<file path="src/rtl/sd_access_arbiter_pkg.sv">
// Shared definitions for the SD access arbiter: FSM encodings, port indices
// and the packed command word held by each request slot.
package sd_access_arbiter_pkg;

    localparam logic [1:0] ST_IDLE  = 2'd0;
    localparam logic [1:0] ST_ISSUE = 2'd1;
    localparam logic [1:0] ST_WAIT  = 2'd2;
    localparam logic [1:0] ST_RESP  = 2'd3;

    localparam logic PORT_CPU = 1'b0;
    localparam logic PORT_LD  = 1'b1;

    localparam int NUM_PORTS = 2;

    typedef struct packed {
        logic        we;
        logic [31:0] addr;
        logic [31:0] wdata;
    } sd_cmd_t;

endpackage

</file>
<file path="src/rtl/sd_req_slot.sv">
// One-deep request latch for a single requester; the slot stays full from
// the accepting edge until the arbiter clears it on leaving RESP.
module sd_req_slot
    import sd_access_arbiter_pkg::*;
(
    input  logic        clk,
    input  logic        rst_n,
    input  logic        i_req,
    input  logic        i_we,
    input  logic [31:0] i_addr,
    input  logic [31:0] i_wdata,
    input  logic        i_clear,
    output logic        o_pending,
    output logic        o_sd_ready,
    output sd_cmd_t     o_cmd
);

    logic    r_pending;
    sd_cmd_t r_cmd;

    // Clear wins over a same-cycle request, so a request in RESP is dropped.
    always_ff @(posedge clk or negedge rst_n) begin
        if (!rst_n) begin
            r_pending <= 1'b0;
            r_cmd     <= '0;
        end else if (i_clear) begin
            r_pending <= 1'b0;
        end else if (i_req && !r_pending) begin
            r_pending   <= 1'b1;
            r_cmd.we    <= i_we;
            r_cmd.addr  <= i_addr;
            r_cmd.wdata <= i_wdata;
        end
    end

    assign o_pending  = r_pending;
    assign o_sd_ready = ~r_pending;
    assign o_cmd      = r_cmd;

endmodule

</file>
<file path="src/rtl/sd_access_arbiter.sv">
// Round-robin sharing of one SD controller between the CPU and the boot
// loader: slot latch, command handshake, completion/timeout, response demux.
module sd_access_arbiter
    import sd_access_arbiter_pkg::*;
#(
    parameter int TIMEOUT_W = 20
) (
    input  logic        clk,
    input  logic        rst_n,
    input  logic        cpu_req,
    input  logic        cpu_we,
    input  logic [31:0] cpu_addr,
    input  logic [31:0] cpu_wdata,
    output logic        cpu_sd_ready,
    output logic        cpu_done,
    output logic [31:0] cpu_rdata,
    output logic        cpu_err,
    input  logic        ld_req,
    input  logic        ld_we,
    input  logic [31:0] ld_addr,
    input  logic [31:0] ld_wdata,
    output logic        ld_sd_ready,
    output logic        ld_done,
    output logic [31:0] ld_rdata,
    output logic        ld_err,
    output logic        sd_cmd_valid,
    input  logic        sd_cmd_ready,
    output logic        sd_cmd_we,
    output logic [31:0] sd_cmd_addr,
    output logic [31:0] sd_cmd_wdata,
    input  logic        sd_done,
    input  logic [31:0] sd_rdata
);

    logic [1:0]           r_state;
    logic                 r_grant;
    logic                 r_last_grant;
    logic [TIMEOUT_W-1:0] r_cnt;
    logic [31:0]          r_rdata;
    logic                 r_err;
    logic                 r_cmd_we;
    logic [31:0]          r_cmd_addr;
    logic [31:0]          r_cmd_wdata;

    logic [NUM_PORTS-1:0] w_req;
    logic [NUM_PORTS-1:0] w_we;
    logic [NUM_PORTS-1:0] w_clear;
    logic [NUM_PORTS-1:0] w_pending;
    logic [NUM_PORTS-1:0] w_ready;
    logic [31:0]          w_addr     [NUM_PORTS];
    logic [31:0]          w_wdata    [NUM_PORTS];
    sd_cmd_t              w_slot_cmd [NUM_PORTS];
    sd_cmd_t              w_sel_cmd;
    logic                 w_sel;
    logic                 w_resp;

    assign w_req      = {ld_req, cpu_req};
    assign w_we       = {ld_we, cpu_we};
    assign w_addr[0]  = cpu_addr;
    assign w_addr[1]  = ld_addr;
    assign w_wdata[0] = cpu_wdata;
    assign w_wdata[1] = ld_wdata;
    assign w_resp     = (r_state == ST_RESP);

    genvar gi;
    generate
        for (gi = 0; gi < NUM_PORTS; gi++) begin : g_slot
            assign w_clear[gi] = w_resp && (int'(r_grant) == gi);

            sd_req_slot u_slot (
                .clk        (clk),
                .rst_n      (rst_n),
                .i_req      (w_req[gi]),
                .i_we       (w_we[gi]),
                .i_addr     (w_addr[gi]),
                .i_wdata    (w_wdata[gi]),
                .i_clear    (w_clear[gi]),
                .o_pending  (w_pending[gi]),
                .o_sd_ready (w_ready[gi]),
                .o_cmd      (w_slot_cmd[gi])
            );
        end
    endgenerate

    // On a tie the port that was not served last wins; otherwise the lone requester.
    assign w_sel     = (&w_pending) ? ~r_last_grant : w_pending[PORT_LD];
    assign w_sel_cmd = w_slot_cmd[w_sel];

    always_ff @(posedge clk or negedge rst_n) begin
        if (!rst_n) begin
            r_state      <= ST_IDLE;
            r_grant      <= PORT_CPU;
            r_last_grant <= PORT_LD;
            r_cnt        <= '0;
            r_rdata      <= '0;
            r_err        <= 1'b0;
            r_cmd_we     <= 1'b0;
            r_cmd_addr   <= '0;
            r_cmd_wdata  <= '0;
        end else begin
            case (r_state)
                ST_IDLE: begin
                    if (|w_pending) begin
                        r_grant     <= w_sel;
                        r_cmd_we    <= w_sel_cmd.we;
                        r_cmd_addr  <= w_sel_cmd.addr;
                        r_cmd_wdata <= w_sel_cmd.wdata;
                        r_state     <= ST_ISSUE;
                    end
                end
                ST_ISSUE: begin
                    if (sd_cmd_ready) begin
                        r_cnt   <= '0;
                        r_state <= ST_WAIT;
                    end
                end
                ST_WAIT: begin
                    // A completion arriving on the expiry cycle still counts as success.
                    if (sd_done) begin
                        r_rdata <= sd_rdata;
                        r_err   <= 1'b0;
                        r_state <= ST_RESP;
                    end else if (&r_cnt) begin
                        r_rdata <= '0;
                        r_err   <= 1'b1;
                        r_state <= ST_RESP;
                    end else begin
                        r_cnt <= r_cnt + 1'b1;
                    end
                end
                ST_RESP: begin
                    r_last_grant <= r_grant;
                    r_state      <= ST_IDLE;
                end
                default: r_state <= ST_IDLE;
            endcase
        end
    end

    assign sd_cmd_valid = (r_state == ST_ISSUE);
    assign sd_cmd_we    = r_cmd_we;
    assign sd_cmd_addr  = r_cmd_addr;
    assign sd_cmd_wdata = r_cmd_wdata;

    assign cpu_sd_ready = w_ready[PORT_CPU];
    assign ld_sd_ready  = w_ready[PORT_LD];

    assign cpu_done  = w_resp && (r_grant == PORT_CPU);
    assign cpu_rdata = cpu_done ? r_rdata : '0;
    assign cpu_err   = cpu_done & r_err;

    assign ld_done   = w_resp && (r_grant == PORT_LD);
    assign ld_rdata  = ld_done ? r_rdata : '0;
    assign ld_err    = ld_done & r_err;

endmodule

</file>
<file path="config.mk">
export PLATFORM = ihp-sg13g2
export DESIGN_NAME = sd_access_arbiter
export DESIGN_NICKNAME = d
export VERILOG_FILES = /design/src/rtl/sd_access_arbiter_pkg.sv /design/src/rtl/sd_req_slot.sv /design/src/rtl/sd_access_arbiter.sv
export SDC_FILE = /design/constraint.sdc
export NUM_CORES = 1
export LEC_CHECK = 0
export ABC_AREA = 1
export BUFFER_PORTS_ARGS = -buffer_cell sg13g2_buf_4
export CAP_MARGIN = 5
export CORE_ASPECT_RATIO = 1.5
export CORE_MARGIN = 35
export CORE_UTILIZATION = 49
export CTS_CLUSTER_SIZE = 7
export DETAILED_ROUTE_END_ITERATION = 12
export GPL_TIMING_DRIVEN = 1
export PLACE_DENSITY = 0.88
export SYNTH_ARGS = -nofsm -noshare
export SYNTH_HDL_FRONTEND = slang
export SYNTH_SLANG_ARGS = --single-unit
export TNS_END_PERCENT = 10
</file>
<file path="constraint.sdc">
create_clock -name clk -period 1.7 [get_ports clk]
set_input_delay 0.17 -clock clk [delete_from_list [all_inputs] [get_ports clk]]
set_output_delay 0.17 -clock clk [all_outputs]
set_load 0.005 [all_outputs]
</file>
==> After elaboration in Yosys (flattened, before gate mapping) <==
Index checks and enable logic that the tools add are counted.
{ "classes": {"n_addsub": 1, "order_cmp": 1, "eq_ne": 8, "muxes": 23, "bitwise": 10, "n_reduce_logical": 21} }
{ "op_table": {"columns": ["operator", "count"], "rows": [
  ["65-bit 2-to-1 mux", 3],
  ["32-bit 2-to-1 mux", 4],
  ["20-bit 2-to-1 mux", 3],
  ["20-bit case mux with 2 select lines", 1],
  ["20-bit by 1-bit adder with 20-bit output, second input constant", 1],
  ["20-bit AND reduction", 1],
  ["2-bit AND reduction", 5],
  ["2-bit 2-to-1 mux", 4],
  ["2-bit case mux with 4 select lines", 1],
  ["2-bit nonzero test", 4],
  ["1-bit 2-to-1 mux", 7],
  ["1-bit inverter", 7],
  ["2-bit != test, second input constant", 3],
  ["1-bit logical AND", 5],
  ["2-bit equality test, second input constant", 2],
  ["4-bit AND reduction", 1],
  ["3-bit != test, second input constant", 1],
  ["3-bit AND reduction", 1],
  ["1-bit AND", 2],
  ["2-bit by 1-bit equality test with 1-bit output, second input constant", 1],
  ["2-bit >= comparator, second input constant", 1],
  ["1-bit logical NOT", 2],
  ["2-bit logical NOT", 1],
  ["2-bit by 1-bit != test with 1-bit output, second input constant", 1],
  ["2 further kinds", 2]
]} }
{ "totals": {"register_bits": 254, "elab_cells": 81} }

==> Longest topological paths before layout <==
Gate-level depths: netlist (run 1).
{ "depth": {"word_depth": 6, "ltp_mapped": 14, "mapped_depth_nobuf": 13} }

==> Modules after synthesis <==
A second synthesis (run 1) with hierarchy kept.
{ "hier_totals": {"cells_unflattened": 1339, "hier_area_um2": 21315.5} }
{ "modules_own_cells": {"columns": ["mod", "n_inst", "cells_each", "area_per_inst_um2"], "rows": [
  ["sd_access_arbiter", 1, 763, 11173.0],
  ["sd_req_slot", 2, 288, 5071.2]
]} }

==> Least setup slack after synthesis (run 1) <==
OpenSTA, ideal clock, no wires.
{ "synth_path": {"kind": "register -> register", "start": "register r_cnt[0]", "end": "register r_cnt[9]", "t_arrival_ns": 1.616, "required_time_ns": 1.581, "path_slack_ns": -0.035, "stages_incl_launch_ff": 14, "path_buffers": 2, "period_less_slack_ns": 1.735, "cell_sequence": "dfrbpq_1 -> nand2_2 -> nor3_2 -> nand4_1 -> nor3_2 -> nand4_1 -> nor3_2 -> nand4_1 -> nor3_2 -> nand3_1 -> buf_4 -> buf_16 -> nand4_1 -> nand2_1"} }
{ "synth_between": {"elab_chain_len": 4} }
{ "synth_lines": {"columns": ["element", "line", "text"], "rows": [
  ["start: declaration", "sd_access_arbiter.sv:38", "logic [TIMEOUT_W-1:0] r_cnt;"],
  ["start signal: assignment", "sd_access_arbiter.sv:128", "r_cnt <= r_cnt + 1'b1;"],
  ["20-bit by 1-bit adder with 20-bit output", "sd_access_arbiter.sv:128", null],
  ["20-bit 2-to-1 mux", "sd_access_arbiter.sv:123", "end else if (&r_cnt) begin"],
  ["20-bit 2-to-1 mux", "sd_access_arbiter.sv:119", "if (sd_done) begin"],
  ["20-bit case mux with 2 select lines", "sd_access_arbiter.sv:101", "case (r_state)"]
]} }
Parallel ways exist; a longest one is shown, timed or not. The select of a mux whose other input is x is not followed.
A chain may end at the register's enable or synchronous reset.

==> Final worst setup path (run 1) <==
{ "layout_path": {"start": "register r_cnt[0]", "end": "register r_cnt[13]"} }
The elaborated chain is that of the path after synthesis.

==> results_dict.tcl, run 1 <==
set metrics [dict create \
    intPower_w 0.0191 \
    final_nets 1728 \
    taps 0 \
    drv_cap 0 \
    ys_seq_elements 254 \
    fin_crit_sh_pct 115 \
    synth-seq-area-share_pct 60.7 \
    synthesis.nets 1246 \
    io_pins 304 \
    leakagePower_nw 1100 \
    hpwl_um 42700 \
    start_util_pct 50.1 \
    placed_area_um2 25600 \
    setup_ws_ns -0.261 \
    hold_violations 0 \
    area_growth_pct 36.0 \
    rsz0062_at_grt "yes" \
    core.rowCount 65 \
    die_y_um 320 \
    clock_power_share_pct 22.6 \
    cts.path.max_buffers 3 \
    dieArea_um2 75900 \
    detail-route-antenna-nets 0 \
    drive_above_1_share_pct 25.7 \
    finalSetupViolations 54 \
    criticalPathCategory "reg -> reg" \
    grt_max_degree 9 \
    relSlewSlack_pct 89.6 \
    p_sw_w 0.00602 \
    cts.reportedPaths.clkPinSlew_ns 0.02 \
    antenna_found_initial 0 \
    pwr-share-seq_pct 51.2 \
    via_count 9382 \
    grt_pass1_wl_um 76800 \
    htree_levels 3 \
    die_w_um 237 \
    diodes 0 \
    grt_overflow 0 \
    cts_root_buf "buf_8" \
    drv_fanout 0 \
    vdd_ir_drop_max_uv 16900 \
    violations "setup timing" \
    hold_class "in -> reg" \
    synth_area_um2 20500 \
    viasPerCell 6.01 \
    slew_violations 0 \
    p_total_w 0.0251 \
    worst-path-max-fanout 8 \
    worst_clock_skew_ns 0.00645 \
    fin_setup_tns_ns -11.19 \
    gp_congestion 0.596 \
    outcome "complete, but fails checks" \
    syn_avg_cell_area_um2 19.0 \
    tightest_slew_ns 0.260 \
    powerDensity_nw_per_um2 901 \
    utilization_pct 68.1 \
    fmax_ghz 0.510 \
    final_common_cell "buf_4" \
    cts_tree "built" \
    clkSinkCount 254 \
    totalWireLength_um 53100 \
    grt_pass1_vias 9535 \
    grt_use_total_pct 9.06 \
    multi_input_area_um2 6920 \
    critPathArrivalTime_ns 2.13 \
    drtIter0Drc 565 \
    swShare_pct 24.0 \
    endpoint_kind "flop" \
    io_buffers 303 \
    drtPass1Iterations 4 \
    ys.warnings.count 1 \
    clkLatencyLatePin_ns 0.30 \
    core_um2 40900 \
    route.detailed.drc 0 \
    period_needed_ns 1.96 \
    cts_buffers 46 \
    ys_types 23 \
    synth_cells 1078 \
    p_comb_share_pct 26.2 \
    final-seq-area_um2 12400 \
    cp.required_ns 1.87 \
    dp.cells 1490 \
    final_area_um2 27900 \
    layout_common_cells "buf_4, dfrbpq_1, o21ai_1" \
    fillCellCount 1708 \
    startpoint_type "flop" \
    wire_per_inst_um 34.0 \
    stdcell_count 1562 \
]
logic make-up (layout without fill, tap and decap cells):
logic type,after synthesis,count (layout),share of synthesized area (%)
AO/OA/AOI/OAI,182,182,8.07
buffers and inverters,146,630,5.55
flip-flops,254,254,60.7
multiplexers,120,120,10.6
AND/OR/NAND/NOR,376,376,15.0
synth_stat cells:
cell type / instances / area (um^2)
buf_1: 57 / 414
nand4_1: 24 / 261
nor2_2: 1 / 10.9
nor2b_1: 4 / 36.3
inv_4: 1 / 10.9
mux2_1: 120 / 2180
o21ai_1: 167 / 1520
buf_16: 2 / 90.7
nand2_1: 66 / 479
nor2_1: 163 / 1180
nand2b_1: 65 / 590
inv_2: 1 / 7.26
buf_2: 2 / 18.1
nor3_2: 5 / 81.6
nor3_1: 18 / 163
inv_1: 74 / 403
a22oi_1: 1 / 10.8
nand3_1: 28 / 254
buf_8: 7 / 165
buf_4: 2 / 29.0
dfrbpq_1: 254 / 12400
nand2_2: 2 / 21.8
a21oi_1: 14 / 127
power by group through the flow:
| stage | Combinational [W] | Clock [W] | Sequential, W |
|---|---|---|---|
| CTS | 0.00660 | 0.00571 | 0.0129 |
| global route | 0.00723 | 0.00593 | 0.0130 |
| floorplan | 0.00371 | 0 | 0.0126 |
| global placement | 0.00623 | 0 | 0.0128 |
| finish | 0.00657 | 0.00568 | 0.0129 |
| detailed placement | 0.00646 | 0 | 0.0129 |
layer usage:
metal	GRT usage [%]	routed length [um]	vias to the layer above
Metal1	-	-	4758
Metal2	23.9	29200	4356
Metal3	13.2	22000	268
Metal4	0.187	1920	0
Metal5	0	0	-
area by class of cell:
type | count | area share, %
Timing Repair Buffer | 504 | 21.6
Clock buffer | 50 | 7.43
Multi-Input combinational cell | 678 | 24.8
Inverter | 76 | 1.52
Sequential cell | 254 | 44.7
path summary, 6_finish.rpt:
path                                       startpoint                         end  slack, ns  cells past startpoint
setup / recovery                             r_cnt[0]                   r_cnt[13]      -0.26                     15
hold / removal                           sd_rdata[11]                 r_rdata[11]       0.04                      3
setup reg to reg                             r_cnt[0]                   r_cnt[13]      -0.26                     15
hold reg to reg            g_slot[1].u_slot.o_cmd[48]  g_slot[1].u_slot.o_cmd[48]       0.29                      2
max in group asynchronous                       rst_n  g_slot[1].u_slot.o_cmd[36]       0.90                      4
min in group asynchronous                       rst_n                 r_rdata[28]       0.20                      2
stage by stage:
step           hold slack [ns]  setup slack, ns
2_1_floorplan            0.267          -0.0353
3_3_place_gp             0.276          -0.0229
3_5_place_dp             0.284           -0.172
4_1_cts                0.00850           -0.143
5_1_grt                0.00279           -0.399
6_report                0.0358           -0.261
sequential cells by signal (all words and copies together) (netlist names):
register                 cells
g_slot.u_slot.o_cmd        130
g_slot.u_slot.o_pending      2
r_cnt                       20
r_err                        1
r_grant                      1
r_last_grant                 1
r_rdata                     32
r_state                      2
sd_cmd_addr                 32
sd_cmd_wdata                32
sd_cmd_we                    1
what timing repair did:
action                                  CTS  global route
hold buffers                              0             2
pin swaps                                 0             1
setup buffers                            16             4
endpoints found under the hold margin     0             2
endpoints found under the setup margin   57           114
gates resized for setup                   5             9
critical path, stage by stage (launching register included):
cell and delay (ns):
dfrbpq_1 0.18, nand2_2 0.06, nor3_2 0.09, nand4_1 0.19
nor3_2 0.14, nand4_1 0.12, buf_2 0.12, nor3_2 0.08
buf_2 0.10, nand3_1 0.11, nor3_2 0.11, nand3_1 0.11
nand3_1 0.14, buf_4 0.16, nand3_1 0.07, nand2_1 0.05
No activity file was read; power rests on OpenSTA's default activity.
==> run 2: changes to the inputs <==
--- a/config.mk
+++ b/config.mk
@@ -10,11 +10,11 @@
 export CAP_MARGIN = 5
 export CORE_ASPECT_RATIO = 1.5
 export CORE_MARGIN = 35
-export CORE_UTILIZATION = 49
+export CORE_UTILIZATION = 40
 export CTS_CLUSTER_SIZE = 7
 export DETAILED_ROUTE_END_ITERATION = 12
 export GPL_TIMING_DRIVEN = 1
-export PLACE_DENSITY = 0.88
+export PLACE_DENSITY = 0.75
 export SYNTH_ARGS = -nofsm -noshare
 export SYNTH_HDL_FRONTEND = slang
 export SYNTH_SLANG_ARGS = --single-unit
==> constraint.sdc (replaced) <==
create_clock -name clk -period 1.8 [get_ports clk]
set_input_delay 0.18 -clock clk [delete_from_list [all_inputs] [get_ports clk]]
set_output_delay 0.18 -clock clk [all_outputs]
set_load 0.005 [all_outputs]
==> results_dict.tcl, run 2 (synthesis gave the netlist of run 1 again) <==
set metrics [dict create \
    stdcell_count 1567 \
    tightest_slew_ns 0.564 \
    largest_reg_flops 130 \
    powerDensity_nw_per_um2 844 \
    metal3_usage_pct 11.9 \
    grt_pass1_wl_um 76700 \
    wire_per_inst_um 33.8 \
    fin_setup_tns_ns -0.00729 \
    slew_violations 0 \
    grt_use_total_pct 7.66 \
    worst-path-buf-inv 4 \
    cts_tree "built" \
    relSlewSlack_pct 77.5 \
    hpwl_um 43500 \
    cp_num_cells 16 \
    dieArea_um2 88500 \
    core_um2 50200 \
    totalWireLength_um 53000 \
    ff2ff_path_depth 16 \
    drtPass1Iterations 5 \
    drv_cap 0 \
    final_area_um2 28200 \
    detail-route-antenna-nets 0 \
    cts.path.max_buffers 3 \
    taps 0 \
    route.detailed.drc 0 \
    criticalPathCategory "reg -> reg" \
    antenna_found_initial 0 \
    diodes 0 \
    cts.reportedPaths.clkPinSlew_ns 0.02 \
    drive_above_1_share_pct 26.4 \
    endpoint_kind "flop" \
    hold_class "in -> reg" \
    fmax_ghz 0.553 \
    use_metal2_pct 19.1 \
    period_needed_ns 1.81 \
    rsz0062_at_grt "yes" \
    drv_fanout 0 \
    grt_pass1_vias 9631 \
    outcome "complete, but fails checks" \
    viasPerCell 6.01 \
    cts_root_buf "buf_8" \
    dp.cells 1493 \
    metal4_usage_pct 0.348 \
    hold_violations 0 \
    placed_area_um2 25700 \
    max_stage_delay_ns 0.18 \
    hold_depth 3 \
    setup_ws_ns -0.00729 \
    leakagePower_nw 1630 \
    worst_clock_skew_ns 0.00729 \
    violations "setup timing" \
    htree_levels 3 \
    layout_common_cells "buf_4, dfrbpq_1, o21ai_1" \
    whs_ns 0.0386 \
    worst-path-max-fanout 3 \
    path_cells "nand2_2 -> nor3_2 -> nand4_1 -> nor3_2 -> nand4_1 -> nor3_2 -> nand3_1 -> nor3_2 -> nand3_1 -> buf_1 -> buf_1 -> buf_1 -> buf_1 -> nor2b_1 -> nand2_1 -> nand2_1" \
    grt_max_degree 9 \
    start_util_pct 40.8 \
    final_nets 1733 \
    drtIter0Drc 500 \
    pre_cts_ws_ns -0.0212 \
    die_w_um 255 \
    cp.required_ns 1.99 \
    clkSinkCount 254 \
    io_pins 304 \
    gp_congestion 0.589 \
    grt_overflow 0 \
    fin_crit_sh_pct 100 \
    finalSetupViolations 1 \
    cp_top_family "simple AND/OR/NAND/NOR gates" \
    area_growth_pct 37.5 \
    io_buffers 303 \
    final_common_cell "buf_4" \
    startpoint_type "flop" \
    via_count 9424 \
    critical_path.slowest_cell "dfrbpq_2" \
    vdd_ir_drop_max_uv 8440 \
    core.rowCount 72 \
    cts_buffers 46 \
    critPathArrivalTime_ns 2.00 \
    clkLatencyLatePin_ns 0.31 \
    top_usage_layer "Metal2" \
    die_y_um 347 \
]
[run 2: changes by cell type in the layout (fill, tap and decap cells not counted), sizes merged]
cell,previous run,this run
dlygate4sd3,2,12
buf,552,547
[run 2: layout make-up]
cell class              count  area [um^2]
fillers                  2594        22000
repair buffers            509         6290
flip-flops and latches    254        12400
multi-input cells         678         6930
clock buffers              50         2070
inverters                  76          425
[run 2: final timing paths]
check                                                  end  slack [ns]                       start
max in group asynchronous       g_slot[0].u_slot.o_cmd[39]        1.00                       rst_n
worst min register to register  g_slot[1].u_slot.o_cmd[54]        0.29  g_slot[1].u_slot.o_cmd[54]
worst min-delay path                           r_rdata[24]        0.04                sd_rdata[24]
min in group asynchronous                         r_cnt[2]        0.19                       rst_n
worst max register to register                   r_cnt[19]      -0.007                    r_cnt[0]
worst max-delay path                             r_cnt[19]      -0.007                    r_cnt[0]
[run 2: metal layers]
layer	part of all wire [%]	vias up	wire (um)
Metal1	-	4769	-
Metal2	53	4390	28200
Metal3	43	257	22700
Metal4	3.7	8	1970
Metal5	0.12	-	64
[run 2: per-stage QoR]
| stage | total power [W] | util, % |
|---|---|---|
| after global routing | 0.0249 | 56.2 |
| after detailed placement | 0.0184 | 51.3 |
| after CTS | 0.0239 | 55.5 |
| final | 0.0238 | 56.2 |
| after floorplan | 0.0154 | - |
| after global placement | 0.0182 | 51.3 |
[run 2: repair_timing]
action,CTS,global route
hold buffers,0,12
endpoints found under the hold margin,0,12
pin swaps,0,0
setup buffers,2,10
endpoints found under the setup margin,7,135
resized for setup,0,19
[run 2: tightest hold or removal path, delay by kind of cell]
| kind | cells | cell delay, ns |
|---|---|---|
| and+or+nand+nor | 1 | 0.03 |
| AOI/OAI and AO/OA | 1 | 0.04 |
| buffers and inverters | 1 | 0.06 |
[run 2: power by group]
part	switching, W	internal, W
Combinational	0.00305	0.00327
Clock	0.00173	0.00366
Sequential	0.000827	0.0112
==> run 3: changes to the inputs <==
--- a/config.mk
+++ b/config.mk
@@ -5,12 +5,12 @@
 export SDC_FILE = /design/constraint.sdc
 export NUM_CORES = 1
 export LEC_CHECK = 0
-export ABC_AREA = 1
 export BUFFER_PORTS_ARGS = -buffer_cell sg13g2_buf_4
 export CAP_MARGIN = 5
 export CORE_ASPECT_RATIO = 1.5
 export CORE_MARGIN = 35
 export CORE_UTILIZATION = 40
+export CTS_CLUSTER_DIAMETER = 120
 export CTS_CLUSTER_SIZE = 7
 export DETAILED_ROUTE_END_ITERATION = 12
 export GPL_TIMING_DRIVEN = 1
==> results_dict.tcl, run 3 <==
set metrics [dict create \
    ys_seq_elements 254 \
    critPathArrivalTime_ns 1.48 \
    synth_cells 990 \
    drive_above_1_share_pct 26.6 \
    layout_common_cells "buf_4, dfrbpq_1, and2_1" \
    cp_top_family "buffers and inverters" \
    grt_max_degree 9 \
    synth_area_leaders "dfrbpq_1, mux2_1, and2_1, o21ai_1, a21oi_1" \
    core_um2 50200 \
    worst-path-max-fanout 8 \
    synth-seq-area-share_pct 60.9 \
    p_comb_share_pct 25.2 \
    die_w_um 254 \
    synthesis.nets 1158 \
    drv_fanout 0 \
    cts_root_buf "buf_8" \
    ys_types 28 \
    powerDensity_nw_per_um2 856 \
    criticalPathCategory "reg -> out" \
    route.detailed.drc 0 \
    cts.reportedPaths.clkPinSlew_ns 0.02 \
    fin_setup_tns_ns 0 \
    io_pins 304 \
    via_count 8393 \
    ys.flop_type "dfrbpq_1" \
    grt_pass1_vias 9057 \
    synth_commonest_cells "dfrbpq_1, and2_1, mux2_1, o21ai_1, a21oi_1" \
    detail-route-antenna-nets 0 \
    startpoint_type "flop" \
    taps 0 \
    wl_metal3_um 22700 \
    utilization_pct 54.4 \
    path_cells "buf_1 -> and3_1 -> buf_2 -> buf_1 -> and2_1 -> buf_4" \
    crit_top_cell "buf_1" \
    rsz0062_at_grt "no" \
    hpwl_um 42100 \
    outcome "complete, no violations" \
    wl_metal4_um 745 \
    synth.top_cell.area_share_pct 60.9 \
    grt_pass1_wl_um 74000 \
    diodes 0 \
    cts_hold_buf 0 \
    drtPass1Iterations 4 \
    dieArea_um2 88200 \
    pwr-share-seq_pct 51.8 \
    fin_crit_sh_pct 92.1 \
    intPower_w 0.0180 \
    p_total_w 0.0233 \
    vdd_ir_drop_max_uv 12500 \
    max_stage_delay_ns 0.26 \
    swShare_pct 22.9 \
    cts_tree "built" \
    cts_buffers 46 \
    worst_clock_skew_ns 0.00706 \
    core.rowCount 72 \
    synth_largest_area_cell "dfrbpq_1" \
    antenna_found_initial 0 \
    synth_area_um2 20400 \
    leakagePower_nw 1680 \
    post-cts-setup-buffers 0 \
    grt_use_total_pct 7.51 \
    drv_cap 0 \
    drtIter0Drc 414 \
    p_sw_w 0.00534 \
    fmax_ghz 0.603 \
    synth.most_common_cell "dfrbpq_1" \
    syn_avg_cell_area_um2 20.6 \
    cts.path.max_buffers 3 \
    wl_metal2_um 27500 \
    slew_violations 0 \
    clock_power_share_pct 23.0 \
    clkSinkCount 254 \
    largest_reg_flops 130 \
    wire_per_inst_um 36.1 \
    viasPerCell 5.94 \
    ys.warnings.count 1 \
    start_util_pct 40.7 \
    hold_class "in -> reg" \
    clkLatencyLatePin_ns 0.31 \
    relSlewSlack_pct 87.0 \
    io_buffers 303 \
    finalSetupViolations 0 \
    htree_levels 3 \
    cts-resized-gates 0 \
    grt_overflow 0 \
    worst-path-buf-inv 4 \
    die_y_um 347 \
    period_needed_ns 1.66 \
    endpoint_kind "primary output" \
    area_growth_pct 33.6 \
    gp_congestion 0.596 \
    final_common_cell "buf_4" \
    tightest_slew_ns 0.326 \
    critical_path.slowest_cell "and3_1" \
    hold_violations 0 \
    cp.required_ns 1.62 \
    totalWireLength_um 50900 \
    final_nets 1579 \
]
[run 3: changes by cell type after synthesis, sizes merged, moves of 9 or more]
cell	before	now
a21o	0	38
nand2b	65	1
nand4	24	6
mux2	120	137
and2	0	175
o21ai	167	86
nand2	68	77
a21oi	14	79
nor2	164	5
nor3	23	6
inv	76	17
nand3	28	10
[run 3: power groups by stage]
| stage | Sequential (W) | Combinational, W | Clock [W] |
|---|---|---|---|
| floorplan | 0.0118 | 0.00358 | 0 |
| global placement | 0.0121 | 0.00579 | 0 |
| detailed placement | 0.0122 | 0.00591 | 0 |
| CTS | 0.0121 | 0.00597 | 0.00542 |
| global route | 0.0123 | 0.00655 | 0.00562 |
| finish | 0.0121 | 0.00588 | 0.00538 |
[run 3: layer usage]
metal / vias up / GRT usage [%] / share of wire (%)
Metal5: - / 0 / 0
Metal4: 0 / 0 / 1.5
Metal3: 113 / 12.0 / 45
Metal2: 3862 / 18.7 / 54
Metal1: 4418 / - / -
[run 3: final timing paths]
check	start	to	slack, ns	cells past startpoint
max	r_state[0]	ld_rdata[19]	0.14	6
min reg2reg	sd_cmd_addr[3]	sd_cmd_addr[3]	0.28	2
max reg2reg	r_cnt[0]	r_rdata[21]	0.27	6
min	cpu_req	g_slot[0].u_slot.o_pending	0.05	3
max in group asynchronous	rst_n	sd_cmd_addr[12]	1.03	4
min in group asynchronous	rst_n	r_rdata[26]	0.22	2
[run 3: area by class of cell]
| class | instances | area [um^2] |
|---|---|---|
| Timing Repair Buffer | 451 | 5540 |
| Multi-Input combinational cell | 641 | 7140 |
| Sequential cell | 254 | 12400 |
| Inverter | 17 | 92.5 |
| Fill cell | 2599 | 22900 |
| Clock buffer | 50 | 2070 |
[run 3: kinds of logic after synthesis]
family	count (synthesis)	share of synthesized area, %
AND/OR/NAND/NOR	300	13.0
AO/OA/AOI/OAI	204	9.75
multiplexers	137	12.2
buffers and inverters	95	4.11
flip-flops	254	60.9
[run 3: worst min-delay path, delay by kind of cell]
family	cells	cell delay (ns)
buf+inv	2	0.10
compound gates	1	0.06
[run 3: metrics by stage]
stage / hold WS [ns] / area (um^2) / setup WS (ns) / std cells
detailed placement: 0.280 / 25200 / 0.277 / 1364
global placement: 0.275 / 25200 / 0.306 / 1364
floorplan: 0.268 / 20400 / 0.468 / 990
finish: 0.0542 / 27300 / 0.142 / 1413
global route: 0.0141 / 27300 / 0.00504 / 1413
CTS: 0.0333 / 27300 / 0.0254 / 1414
